## src/rtl/axis_labcontrol_master.sv

```systemverilog
// AXI4-Stream slave to LabControl bus master.
// Each accepted beat becomes one setup/strobe/hold write cycle on DIOA..DIOD.
module axis_labcontrol_master #(
  parameter int           AXIS_DATA_WIDTH = 16,
  parameter int           LC_DATA_WIDTH   = 16,
  parameter logic [7:0]   LC_ADDRESS      = 8'hFF,
  parameter logic [2:0]   LC_SUBBUS       = 3'd0,
  parameter bit           TWOS_COMPL      = 1'b1,
  parameter int           SETUP_CYCLES    = 4,
  parameter int           STROBE_CYCLES   = 8,
  parameter int           HOLD_CYCLES     = 4
) (
  input  logic                       s_axis_aclk,
  input  logic                       s_axis_areset,
  input  logic [AXIS_DATA_WIDTH-1:0] s_axis_tdata,
  input  logic                       s_axis_tvalid,
  output logic                       s_axis_tready,
  output logic [7:0]                 DIOA,
  output logic [7:0]                 DIOB,
  output logic [7:0]                 DIOC,
  output logic [7:0]                 DIOD,
  output logic                       lc_oe,
  output logic                       busy
);

  typedef enum logic [1:0] {
    IDLE,
    SETUP,
    STROBE,
    HOLD
  } state_t;

  localparam logic [7:0] SETUP_LD  = 8'(SETUP_CYCLES - 1);
  localparam logic [7:0] STROBE_LD = 8'(STROBE_CYCLES - 1);
  localparam logic [7:0] HOLD_LD   = 8'(HOLD_CYCLES - 1);

  state_t      r_state;
  logic [7:0]  r_cnt;
  logic        r_tready;
  logic [7:0]  r_dioa;
  logic [7:0]  r_diob;
  logic [7:0]  r_dioc;
  logic [7:0]  r_diod;
  logic        r_oe;
  logic        r_busy;
  logic [15:0] w_word;

  // Fit the AXIS word onto the fixed 16-bit LabControl data bus
  generate
    if (AXIS_DATA_WIDTH >= LC_DATA_WIDTH) begin : g_trunc
      assign w_word = s_axis_tdata[LC_DATA_WIDTH-1:0];
    end else if (TWOS_COMPL) begin : g_sext
      assign w_word = {{(LC_DATA_WIDTH-AXIS_DATA_WIDTH)
                       {s_axis_tdata[AXIS_DATA_WIDTH-1]}},
                       s_axis_tdata};
    end else begin : g_zext
      assign w_word = {{(LC_DATA_WIDTH-AXIS_DATA_WIDTH){1'b0}},
                       s_axis_tdata};
    end
  endgenerate

  always_ff @(posedge s_axis_aclk or posedge s_axis_areset) begin
    if (s_axis_areset) begin
      r_state  <= IDLE;
      r_cnt    <= 8'd0;
      r_tready <= 1'b0;
      r_dioa   <= 8'd0;
      r_diob   <= 8'd0;
      r_dioc   <= 8'd0;
      r_diod   <= 8'd0;
      r_oe     <= 1'b0;
      r_busy   <= 1'b0;
    end else begin
      unique case (r_state)
        IDLE: begin
          if (s_axis_tvalid && r_tready) begin
            r_state  <= SETUP;
            r_cnt    <= SETUP_LD;
            r_tready <= 1'b0;
            r_dioa   <= w_word[7:0];
            r_diob   <= w_word[15:8];
            r_dioc   <= LC_ADDRESS;
            r_diod   <= {3'b000, LC_SUBBUS, 1'b0, 1'b0};
            r_oe     <= 1'b1;
            r_busy   <= 1'b1;
          end else begin
            r_tready <= 1'b1;
          end
        end
        SETUP: begin
          if (r_cnt == 8'd0) begin
            r_state   <= STROBE;
            r_cnt     <= STROBE_LD;
            r_diod[0] <= 1'b1;
          end else begin
            r_cnt <= r_cnt - 8'd1;
          end
        end
        STROBE: begin
          if (r_cnt == 8'd0) begin
            r_state   <= HOLD;
            r_cnt     <= HOLD_LD;
            r_diod[0] <= 1'b0;
          end else begin
            r_cnt <= r_cnt - 8'd1;
          end
        end
        HOLD: begin
          if (r_cnt == 8'd0) begin
            r_state  <= IDLE;
            r_tready <= 1'b1;
            r_dioa   <= 8'd0;
            r_diob   <= 8'd0;
            r_dioc   <= 8'd0;
            r_diod   <= 8'd0;
            r_oe     <= 1'b0;
            r_busy   <= 1'b0;
          end else begin
            r_cnt <= r_cnt - 8'd1;
          end
        end
        default: r_state <= IDLE;
      endcase
    end
  end

  assign s_axis_tready = r_tready;
  assign DIOA          = r_dioa;
  assign DIOB          = r_diob;
  assign DIOC          = r_dioc;
  assign DIOD          = r_diod;
  assign lc_oe         = r_oe;
  assign busy          = r_busy;

endmodule

```

## config.mk

```make
export PLATFORM = ihp-sg13g2
export DESIGN_NAME = axis_labcontrol_master
export DESIGN_NICKNAME = d
export VERILOG_FILES = /design/src/rtl/axis_labcontrol_master.sv
export SDC_FILE = /design/constraint.sdc
export NUM_CORES = 1
export LEC_CHECK = 0
export BUFFER_PORTS_ARGS = -buffer_cell sg13g2_buf_4
export CORE_UTILIZATION = 30
export DETAILED_ROUTE_END_ITERATION = 10
export PLACE_DENSITY = 0.58
export SYNTH_ARGS = -nofsm -noshare
export SYNTH_HDL_FRONTEND = slang
export SYNTH_SLANG_ARGS = --single-unit
```

## constraint.sdc

```tcl
create_clock -name s_axis_aclk -period 1.3 [get_ports s_axis_aclk]
set_clock_uncertainty 0.15 [all_clocks]
set_input_delay 0.39 -clock s_axis_aclk [delete_from_list [all_inputs] [get_ports s_axis_aclk]]
set_output_delay 0.39 -clock s_axis_aclk [all_outputs]
set_load 0.01 [all_outputs]
```

==> results of run 1 <==
==> timing repair <==
item / CTS / global route
gates resized for setup: 1 / 1
setup buffers: 0 / 0
hold buffers: 0 / 0
endpoints found under the setup margin: 5 / 5
==> metrics by stage <==
stage               instances  hold slack, ns  instance area (µm²)  util (%)
floorplan                 164           0.129                 2630         -
global placement          207           0.141                 3250      38.9
detailed placement        207           0.143                 3250      38.9
CTS                       219           0.154                 3400      40.7
global route              219           0.162                 3400      40.7
finish                    219           0.148                 3400      40.7
==> state kept, by name (all words and copies together) (netlist names) <==
signal / cells
DIOC: 1
DIOA: 8
DIOD: 1
r_state: 2
r_cnt: 8
s_axis_tready: 1
DIOB: 8
==> synth_stat cells, drive strengths merged <==
cell | count | area, µm²
dfrbpq | 29 | 1420
nand2 | 25 | 185
o21ai | 22 | 200
buf | 21 | 210
inv | 18 | 98.0
nor2 | 9 | 72.6
and2 | 4 | 36.3
a21o | 3 | 38.1
nand3 | 3 | 27.2
nor3 | 3 | 41.7
a221oi | 2 | 29.0
and3 | 2 | 25.4
mux2 | 2 | 36.3
nand4 | 2 | 21.8
or2 | 2 | 18.1
or3 | 2 | 25.4
a21oi | 1 | 9.07
a22oi | 1 | 10.8
nand2b | 1 | 9.07
nor2b | 1 | 9.07
nor4 | 1 | 10.9
or4 | 1 | 14.5
tielo | 1 | 7.26
xnor2 | 1 | 14.5
xor2 | 1 | 14.5
==> path summary, 6_finish.rpt <==
check / startpoint / to / slack [ns] / cells after the start
max in group asynchronous: s_axis_areset / DIOA[4] / 0.41 / 3
hold / removal: DIOB[3] / DIOB[3] / 0.15 / 2
hold reg to reg: DIOB[3] / DIOB[3] / 0.15 / 2
min in group asynchronous: s_axis_areset / DIOB[2] / 0.27 / 2
setup reg to reg: r_cnt[6] / DIOB[0] / 0.11 / 5
setup / recovery: DIOC[6] / DIOC[5] / 0.1 / 2
==> cells in the final DEF, fill, tap and decap left out, drive strengths merged <==
cell type  synthesis  layout
buf               21      73
or4                1       1
xnor2              1       1
a21o               3       3
nand3              3       3
dfrbpq            29      29
nor3               3       3
mux2               2       2
and3               2       2
nand4              2       2
a22oi              1       1
a21oi              1       1
or2                2       2
nor2               9       9
o21ai             22      22
a221oi             2       2
and2               4       4
nand2b             1       1
nor4               1       1
inv               18      21
or3                2       2
xor2               1       1
nand2             25      25
nor2b              1       1
tielo              1       7
==> worst max-delay path, cell delays in order (launching register included) <==
cell and delay, ns:
dfrbpq_2 0.22, buf_2 0.12, buf_4 0.11
==> where the power goes <==
group / internal (mW) / switching [mW]
clock: 0.259 / 0.220
sequential: 1.18 / 0
combinational: 0.0279 / 0.0223
total: 1.47 / 0.242
==> final cells by class <==
type                    count  area, µm²  area share [%]
inverters                  18       98.0            2.88
flip-flops and latches     29       1420            41.8
tie cells                   7       50.8            1.49
multi-input cells          89        849            24.9
repair buffers             64        836            24.6
clock buffers               9        131            3.84
clock inverters             3       16.3           0.480
==> per-layer routing <==
metal	GRT usage (%)	routed length [µm]	vias up
Metal1	-	-	637
Metal2	10.7	2480	515
Metal3	7.91	2560	4
Metal4	0	53	0
Metal5	0	0	-
==> cell families after synthesis <==
logic type / synth area share (%)
AO/OA/AOI/OAI: 11.1
XOR/XNOR: 1.12
buffers and inverters: 11.9
flip-flops: 54.9
multiplexers: 1.40
other: 0.281
AND/OR/NAND/NOR: 19.2
==> impl_summary.md, run 1 <==
Timing
The transition time at the pin with the least slew margin is 0.240 ns. The number of max-fanout violations in the final report is 0. The number of failing hold endpoints at the final stage is 0.

The maximum clock frequency is 830 MHz. The final period demand of the worst path is 1.20 ns. The share of the clock period used by the worst path after layout is between 90 and 100%. For the final routed database, the setup TNS stands at 0 ns.

Setup violations remaining at the end of the flow were counted as 0. The final max-slew violation count is 0. After layout, the worst setup slack is 0.0957 ns. Setup repair after global routing left no endpoint under its margin. The worst max-slew margin expressed relative to the limit is 90.4%.

Power and ir drop
The worst voltage drop across the vdd grid is 3810 µV. For this design the ratio of total power to cell area is between 500 and 600 nW/µm². Power comes to 1.71 mW. The standby leakage power is 329 nW.

Die
The core area is 8360 µm². The number of well-tap cells placed is 0. The floorplan step set the die height to roughly 130 µm. The die footprint is 16,300 µm². The initial core utilization is between 30% and 40%. The die outline width is 128 µm. The I/O pin count is 54. The initialized floorplan defines 24 standard-cell rows.

Setup path
The required arrival time at the worst endpoint is around 0.76 ns. The worst setup path is launched from a register. The type of destination of the critical path is an output pin. The worst setup path is of the register to output pin kind. STA puts the critical path data arrival time at 0.66 ns. In this run the worst path has a maximum fanout of 7.

Route
The pre-antenna-repair detailed-routing pass consisted of 3 iterations. The average routed wire per standard cell is 23.3 µm. Summing over every cut layer, the via total after detailed routing is ~1.2k. For this block, the initial DRC count from the detailed router was 43. The total wirelength of the detailed-routed design is 5.10 mm.

In the routed layout, each cell is associated on average with a via count of approximately 5.3. The remaining antenna violation count after routing is 0. The total DRC errors in the routed layout is 0.

Status
The flow ran to the end, and the final reports show no timing, DRC or antenna violations.

CTS
The clock latency of the later-clocked register in the worst-skew pair is around 0.22 ns. The clock transition at the registers of the reported paths is approximately 0.040 ns. The clock tree from TritonCTS is done. CTS placed an instance of buf_4 at the clock tree root. The number of buffers inserted during clock tree synthesis is 9. The clock passes through at most 2 buffers. The H-tree was split into 3 levels. The clock drives 29 sinks.

Min path
The worst hold path belongs to the class register to register.

Placed design
The worst setup slack before clock tree synthesis is 0.0337 ns. The number of input and output port buffers inserted is 46. The final estimated routing congestion in global placement is 0.505. The HPWL after detailed placement is 4.02 mm.

Cells and area
The number of inserted filler cells in the final layout is approximately 540. The fraction of final layout cells sized beyond drive strength 1 is 30.1%. The number of nets in the layout is around 240. The number of antenna diodes in the final layout is 0. The layout-stage area growth over the synthesis result is 31.6%.

Yosys
After synthesis the netlist holds a flip-flop and latch count of 29. A synthesized cell averages 16.4 µm². The mapped netlist covers 2590 µm². The number of instances in the synthesized netlist is roughly 160. Of the synthesized area, sequential elements account for 54.9%.

Synthesis instantiated 31 different standard cells from the library. The count of warnings emitted by yosys is 1.

Run
The max-cap violation count is 0.

GRT
The via count of the first global-routing pass is 1,287. The maximum number of pins on one net before global-route repair is 9. The total routing usage reported by global routing is 4.57%. The initial antenna violation count is 0.

The first global-routing pass estimated between 7 and 8 mm of wire. For this run the aggregate overflow at the end of global routing stands at 0.
Note: power is estimated with default switching activity, not from simulation.
==> run 2: changes to the inputs <==
- CAP_MARGIN: default -> 20
- CELL_PAD_IN_SITES_DETAIL_PLACEMENT: default -> 0
- CELL_PAD_IN_SITES_GLOBAL_PLACEMENT: default -> 1
- PLACE_DENSITY: 0.58 -> 0.71
==> impl_summary.md, run 2 (synthesis gave the netlist of run 1 again) <==
Min path
The class of the worst hold path is register to register. The worst hold path depth is 2 (unchanged).

Setup path
The depth of the most critical reg-to-reg path was 4 (-1). The data arrival at the endpoint of the critical path is 0.67 ns (about the same). The largest fanout of any net on the critical path was 8 (+1).

The type of destination of the critical path is an output pin. The kind of start point of the critical path is a register. The critical path depth came to 2 (unchanged). The critical path goes through buf_4 > buf_4. The buffer and inverter count on the worst path is 2 (unchanged). The kind of cell with the highest combined delay on the critical path is buffers and inverters. By instance count, the cell type seen most on the critical path is buf_4. The highest-delay cell along the critical path is dfrbpq_1. The largest stage delay on the critical path is 0.22 ns (about the same). The worst setup path is of the register to output pin kind. The required arrival time at the worst endpoint is 0.76 ns (about the same).

Cells and area
In the layout the commonest cells are buf_4, dfrbpq_1, nand2_1. The final non-filler cell total came to 219 (unchanged). The antenna diode instance count is 0 (unchanged). The number of nets in the layout is 237 (unchanged).

The layout-stage area growth over the synthesis result is 31.9%. The most frequent standard cell in the layout excluding fill and tap cells is buf_4. The fraction of final layout cells sized beyond drive strength 1 came to 30.1% (unchanged).

Placed design
The final estimated routing congestion in global placement is 0.491 (-2.8%). The worst setup slack before clock tree synthesis is -0.0296 ns (-0.0634 ns). The count of placed standard cells including taps is 207 (unchanged).

The number of input and output port buffers inserted was 46 (unchanged). The HPWL reported at the end of detailed placement is 3.95 mm (-1.8%).

Timing
The final period demand of the worst path was 1.21 ns (+0.00996 ns). The total negative slack for setup checks is 0 ns (unchanged). The final worst hold slack is 0.148 ns (-0.0000660 ns). Setup repair after global routing left no endpoint under its margin.

The maximum clock frequency is 824 MHz (-0.82%). The number of failing hold endpoints at the final stage is 0 (unchanged). The number of max-fanout violations in the final report is 0 (unchanged). The setup-violating endpoint count in the final report is 0 (unchanged). The final worst slack is 0.0858 ns (-0.00996 ns).

The final max-slew violation count is 0 (unchanged). The worst max-slew margin expressed relative to the limit came to 91.7% (+1.2 points). The share of the clock period used by the worst path after layout is 93.4% (+0.77 points). The transition time at the pin with the least slew margin is 0.209 ns (-0.0312 ns).

GRT
The total routing usage reported by global routing is 4.48% (-0.095 points). The final global-route overflow total came to 0 (unchanged). The global-route wire length before repair is 7.68 mm (-3.1%). The initial antenna violation count is 0 (unchanged). The via count of the first global-routing pass is 1,264 (-1.8%). The maximum number of pins on one net before global-route repair is 9 (unchanged).

Route
The average routed wire per standard cell is 22.8 µm (-1.9%). The detail-routed via count per cell is 5.14 (-2.6%). The detailed router's first-iteration violation count is 46 (+7.0%). The total DRC errors in the routed layout is 0 (unchanged). The number of detailed-route iterations in the first pass came to 4 (+1). The remaining antenna violation count after routing came to 0 (unchanged). The overall via count from detail_route came to 1,126 (-2.6%).

The total wirelength of the detailed-routed design is 5.00 mm (-1.9%).

CTS
The clock transition at the registers of the reported paths came to 0.03 ns (about the same). TritonCTS built the clock tree. The worst-case clock buffer depth is 2 (unchanged). CTS placed an instance of buf_4 at the clock tree root. The clock sink count came to 29 (unchanged).

The number of buffers inserted during clock tree synthesis came to 9 (unchanged). The count of buffers added by post-CTS timing repair for setup is 0 (unchanged). The clock latency of the later-clocked register in the worst-skew pair is 0.22 ns (about the same). The H-tree level count is 3 (unchanged).

The number of hold-repair buffers added at the cts stage is 0 (unchanged).

Power and ir drop
The switching share of power is 13.8% (-0.39 points). The net switching component of the power was 0.234 mW (-3.1%). The internal power component was 1.47 mW (about the same). The combinational share of power was 3.0% (about the same). The total power divided by cell area is 499 nW/µm² (-0.57%). The sequential power share came to 69.3% (+0.3 points). The total power of the final layout is 1.70 mW (-0.41%). The fraction of power consumed by the clock network is 27.7% (-0.3 points). The standby leakage power came to 328 nW (-0.31%).

The worst voltage drop across the vdd grid is 3710 µV (-2.7%).

Die
The I/O pin count is 54 (unchanged). The initial core utilization is 30.9% (unchanged). The core area is 8360 µm² (unchanged).

The die outline width is 128 µm (unchanged). The die footprint was 16,300 µm² (unchanged). The total number of placement rows was 24 (unchanged). The chip height is 128 µm (unchanged). The number of well-tap cells placed came to 0 (unchanged).

Run
The max-cap violation count is 0 (unchanged).

Status
The flow ran to the end, and the final reports show no timing, DRC or antenna violations.
-- run 2: cell count changes in the layout (fill, tap and decap cells not counted) --
cell,previous run,this run
buf_1,13,12
dfrbpq_1,28,29
buf_4,55,56
dfrbpq_2,1,0
-- run 2: through the flow --
| step | cell area, µm² | utilization, % |
|---|---|---|
| 2_1_floorplan | 2630 | - |
| 3_3_place_gp | 3260 | 38.9 |
| 6_report | 3410 | 40.8 |
| 5_1_grt | 3410 | 40.8 |
| 4_1_cts | 3400 | 40.7 |
| 3_5_place_dp | 3260 | 38.9 |
-- run 2: final timing paths --
path,startpoint,to,slack [ns]
setup / recovery,DIOC[6],lc_oe,0.09
hold / removal,DIOB[3],DIOB[3],0.15
setup reg to reg,r_cnt[0],r_cnt[6],0.11
hold reg to reg,DIOB[3],DIOB[3],0.15
max in group asynchronous,s_axis_areset,DIOB[3],0.43
min in group asynchronous,s_axis_areset,DIOA[6],0.36
-- run 2: tightest hold or removal path: cells and delay by family, from the launching register on --
kind	cells	cell delay (ns)
DFF	1	0.18
buffers and inverters	1	0.03
AOI/OAI and AO/OA	1	0.05
-- run 2: routing by layer --
layer   wire (µm)  GRT usage, %
Metal5          0             0
Metal4         21             0
Metal3       2420          7.38
Metal2       2550          10.9
-- run 2: timing repair --
item,CTS,global route
endpoints found under the hold margin,0,0
pin swaps,0,0
gates resized for setup,1,1
setup endpoints to repair,8,8
gates cloned,0,0
-- run 2: area by class of cell --
| cell class | instances | area (µm²) |
|---|---|---|
| multi-input cells | 89 | 849 |
| clock buffers | 9 | 131 |
| inverters | 18 | 98.0 |
| repair buffers | 64 | 844 |
| fillers | 541 | 4950 |
| clock inverters | 3 | 16.3 |
| tie cells | 7 | 50.8 |
| flip-flops and latches | 29 | 1420 |
-- run 2: power by group through the flow --
stage	combinational, mW	sequential [mW]	clock, mW
2_1_floorplan	0.0174	1.19	0
3_3_place_gp	0.0507	1.19	0
3_5_place_dp	0.0507	1.19	0
4_1_cts	0.0509	1.18	0.489
5_1_grt	0.0557	1.18	0.527
6_report	0.0505	1.18	0.472
==> run 3: changes to the inputs <==
- RECOVER_POWER: default -> 100
==> impl_summary.md, run 3 (synthesis gave the netlist of run 1 again) <==
CTS
The worst-case clock buffer depth is 2 (unchanged). The cell at the root of the clock tree is buf_4. The clock sink count is 29 (unchanged).

The H-tree level count is 3 (unchanged). TritonCTS built the clock tree. The clock latency of the later-clocked register in the worst-skew pair is 0.22 ns (about the same). The clock transition at the registers of the reported paths is 0.03 ns (about the same).

The count of buffers added by post-CTS timing repair for setup is 0 (unchanged). The number of buffers inserted during clock tree synthesis is 9 (unchanged).

Setup path
The data arrival at the endpoint of the critical path is 0.65 ns (-0.02 ns). The capture instance of the worst register-to-register path is r_cnt[6]. The startpoint of the lowest-slack register-to-register path is r_cnt[0]. The worst setup path is launched from a register.

STA classifies the critical path endpoint as an output pin. The depth of the most critical reg-to-reg path is 4 (unchanged). The required arrival time at the worst endpoint is 0.76 ns (about the same). The largest fanout of any net on the critical path is 8 (unchanged). The critical path class is register to output pin. The slack of the worst reg-to-reg path is 0.11 ns (about the same).

Die
The die outline width came to 128 µm (unchanged). The I/O pin count came to 54 (unchanged). The total number of placement rows came to 24 (unchanged). The initial core utilization came to 30.9% (unchanged). The chip height came to 128 µm (unchanged). The number of well-tap cells placed is 0 (unchanged). The core area is 8360 µm² (unchanged).

The die footprint is 16,300 µm² (unchanged).

Timing
Setup repair after global routing left no endpoint under its margin. The maximum clock frequency was 837 MHz (+1.7%). The setup-violating endpoint count in the final report came to 0 (unchanged). The number of max-fanout violations in the final report is 0 (unchanged). The transition time at the pin with the least slew margin is 0.225 ns (+0.0154 ns).

The worst max-slew margin expressed relative to the limit is 91.0% (-0.62 points). The final worst hold slack is 0.142 ns (-0.00640 ns). The number of failing hold endpoints at the final stage is 0 (unchanged). The final period demand of the worst path is 1.19 ns (-0.0197 ns). The final max-slew violation count is 0 (unchanged). The share of the clock period used by the worst path after layout was 91.9% (-1.5 points).

Route
The length of routed Metal4 wiring is 30 µm (+43%). The total wirelength of the detailed-routed design is 5.01 mm (+0.26%). The overall via count from detail_route came to 1,137 (+0.98%).

The sum of routed wire segments on Metal2 is 2.60 mm (+1.6%). The total DRC errors in the routed layout is 0 (unchanged). The number of detailed-route iterations in the first pass was 4 (unchanged).

The remaining antenna violation count after routing was 0 (unchanged). The detail-routed via count per cell is 5.19 (+0.98%). The detailed router's first-iteration violation count was 49 (+6.5%). The average routed wire per standard cell was 22.9 µm (+0.26%). The sum of Metal3 wire segment lengths after detailed routing is 2.39 mm (-1.5%).

Run
The max-cap violation count is 0 (unchanged).

Placed design
The number of input and output port buffers inserted is 46 (unchanged). The final estimated routing congestion in global placement is 0.491 (unchanged). The HPWL reported at the end of detailed placement is 3.95 mm (unchanged). The count of placed standard cells including taps is 207 (unchanged).

Min path
The end point of the worst hold path is DIOB[3]. The class of the worst hold path is register to register. In this run the most critical hold path is launched from DIOB[3]. The worst hold path depth was 2 (unchanged).

GRT
The global-route wire length before repair is 7.68 mm (unchanged). The maximum number of pins on one net before global-route repair is 9 (unchanged). The final global-route overflow total was 0 (unchanged). The total routing usage reported by global routing was 4.48% (unchanged). The via count of the first global-routing pass is 1,264 (unchanged).

The initial antenna violation count was 0 (unchanged).

Status
The flow ran to the end, and the final reports show no timing, DRC or antenna violations.

Power and ir drop
The total power divided by cell area is 512 nW/µm² (+2.5%). The worst voltage drop across the vdd grid is 3710 µV (-0.10%). The total power of the final layout is 1.70 mW (-0.20%).

The standby leakage power is 327 nW (-0.38%).

Cells and area
The library cell used most frequently in the layout, excluding fill and tap cells, is dfrbpq_1. From synthesis to final layout, the design area changed by 28.4%. The final non-filler cell total is 219 (unchanged).

Leaving out fill and tap cells, the most frequent cells in the layout are dfrbpq_1, buf_4, buf_1. The fraction of final layout cells sized beyond drive strength 1 is 16.0% (-14 points). The antenna diode instance count came to 0 (unchanged). The number of inserted filler cells in the final layout is 549 (+1.5%). The number of nets in the layout was 237 (unchanged).
-- run 3: cell types whose count changed in the layout (fill, tap and decap cells not counted) --
cell           delta
buf_4            -29
dlygate4sd2_1    +15
buf_1            +14
buf_2             -2
dlygate4sd1_1     +2
-- run 3: power breakdown --
part	internal, mW	switching (mW)
Clock	0.259	0.210
Combinational	0.0273	0.0219
Sequential	1.18	0
-- run 3: metal layers --
metal,vias up,GRT usage (%),part of all wire (%)
Metal1,634,-,-
Metal2,497,10.9,52
Metal3,6,7.38,48
Metal5,-,0,0
Metal4,0,0,0.60
-- run 3: per-stage QoR --
| stage | TNS, ns | cell area [µm²] | worst slack, ns | utilization (%) |
|---|---|---|---|---|
| floorplan | 0 | 2630 | 0.0516 | - |
| global placement | 0 | 3260 | 0.0106 | 38.9 |
| detailed placement | -0.0684 | 3260 | -0.0296 | 38.9 |
| CTS | 0 | 3400 | 0.0589 | 40.7 |
| global route | 0 | 3320 | 0.000930 | 39.7 |
| finish | 0 | 3320 | 0.105 | 39.7 |
-- run 3: area by class of cell --
class	instances	area, µm²	area share (%)
clock buffer	9	131	3.94
clock inverter	3	16.3	0.492
inverter	18	98.0	2.95
multi-input combinational	89	849	25.6
sequential	29	1420	42.8
tie	7	50.8	1.53
timing repair buffer	64	753	22.7
-- run 3: how the worst max path moves through the flow --
| stage | depth (start not counted) | slack (ns) | from | end |
|---|---|---|---|---|
| floorplan | 1 | 0.05 | s_axis_areset | DIOA[0] |
| global placement | 6 | 0.01 | s_axis_tvalid | DIOA[7] |
| detailed placement | 6 | -0.03 | s_axis_tvalid | DIOB[2] |
| CTS | 2 | 0.06 | DIOC[6] | DIOC[1] |
| global route | 5 | 0.0009 | r_state[1] | DIOB[2] |
| finish | 2 | 0.11 | DIOC[6] | lc_oe |
-- run 3: worst max-delay path: stages, from the launching register on --
cell and delay, ns:
dfrbpq_1 0.21, buf_2 0.12, buf_1 0.11
-- run 3: timing repair --
action | 4_1_cts | 5_1_grt
setup endpoints to repair | 8 | 8
hold buffers | 0 | 0
gates resized for setup | 1 | 1
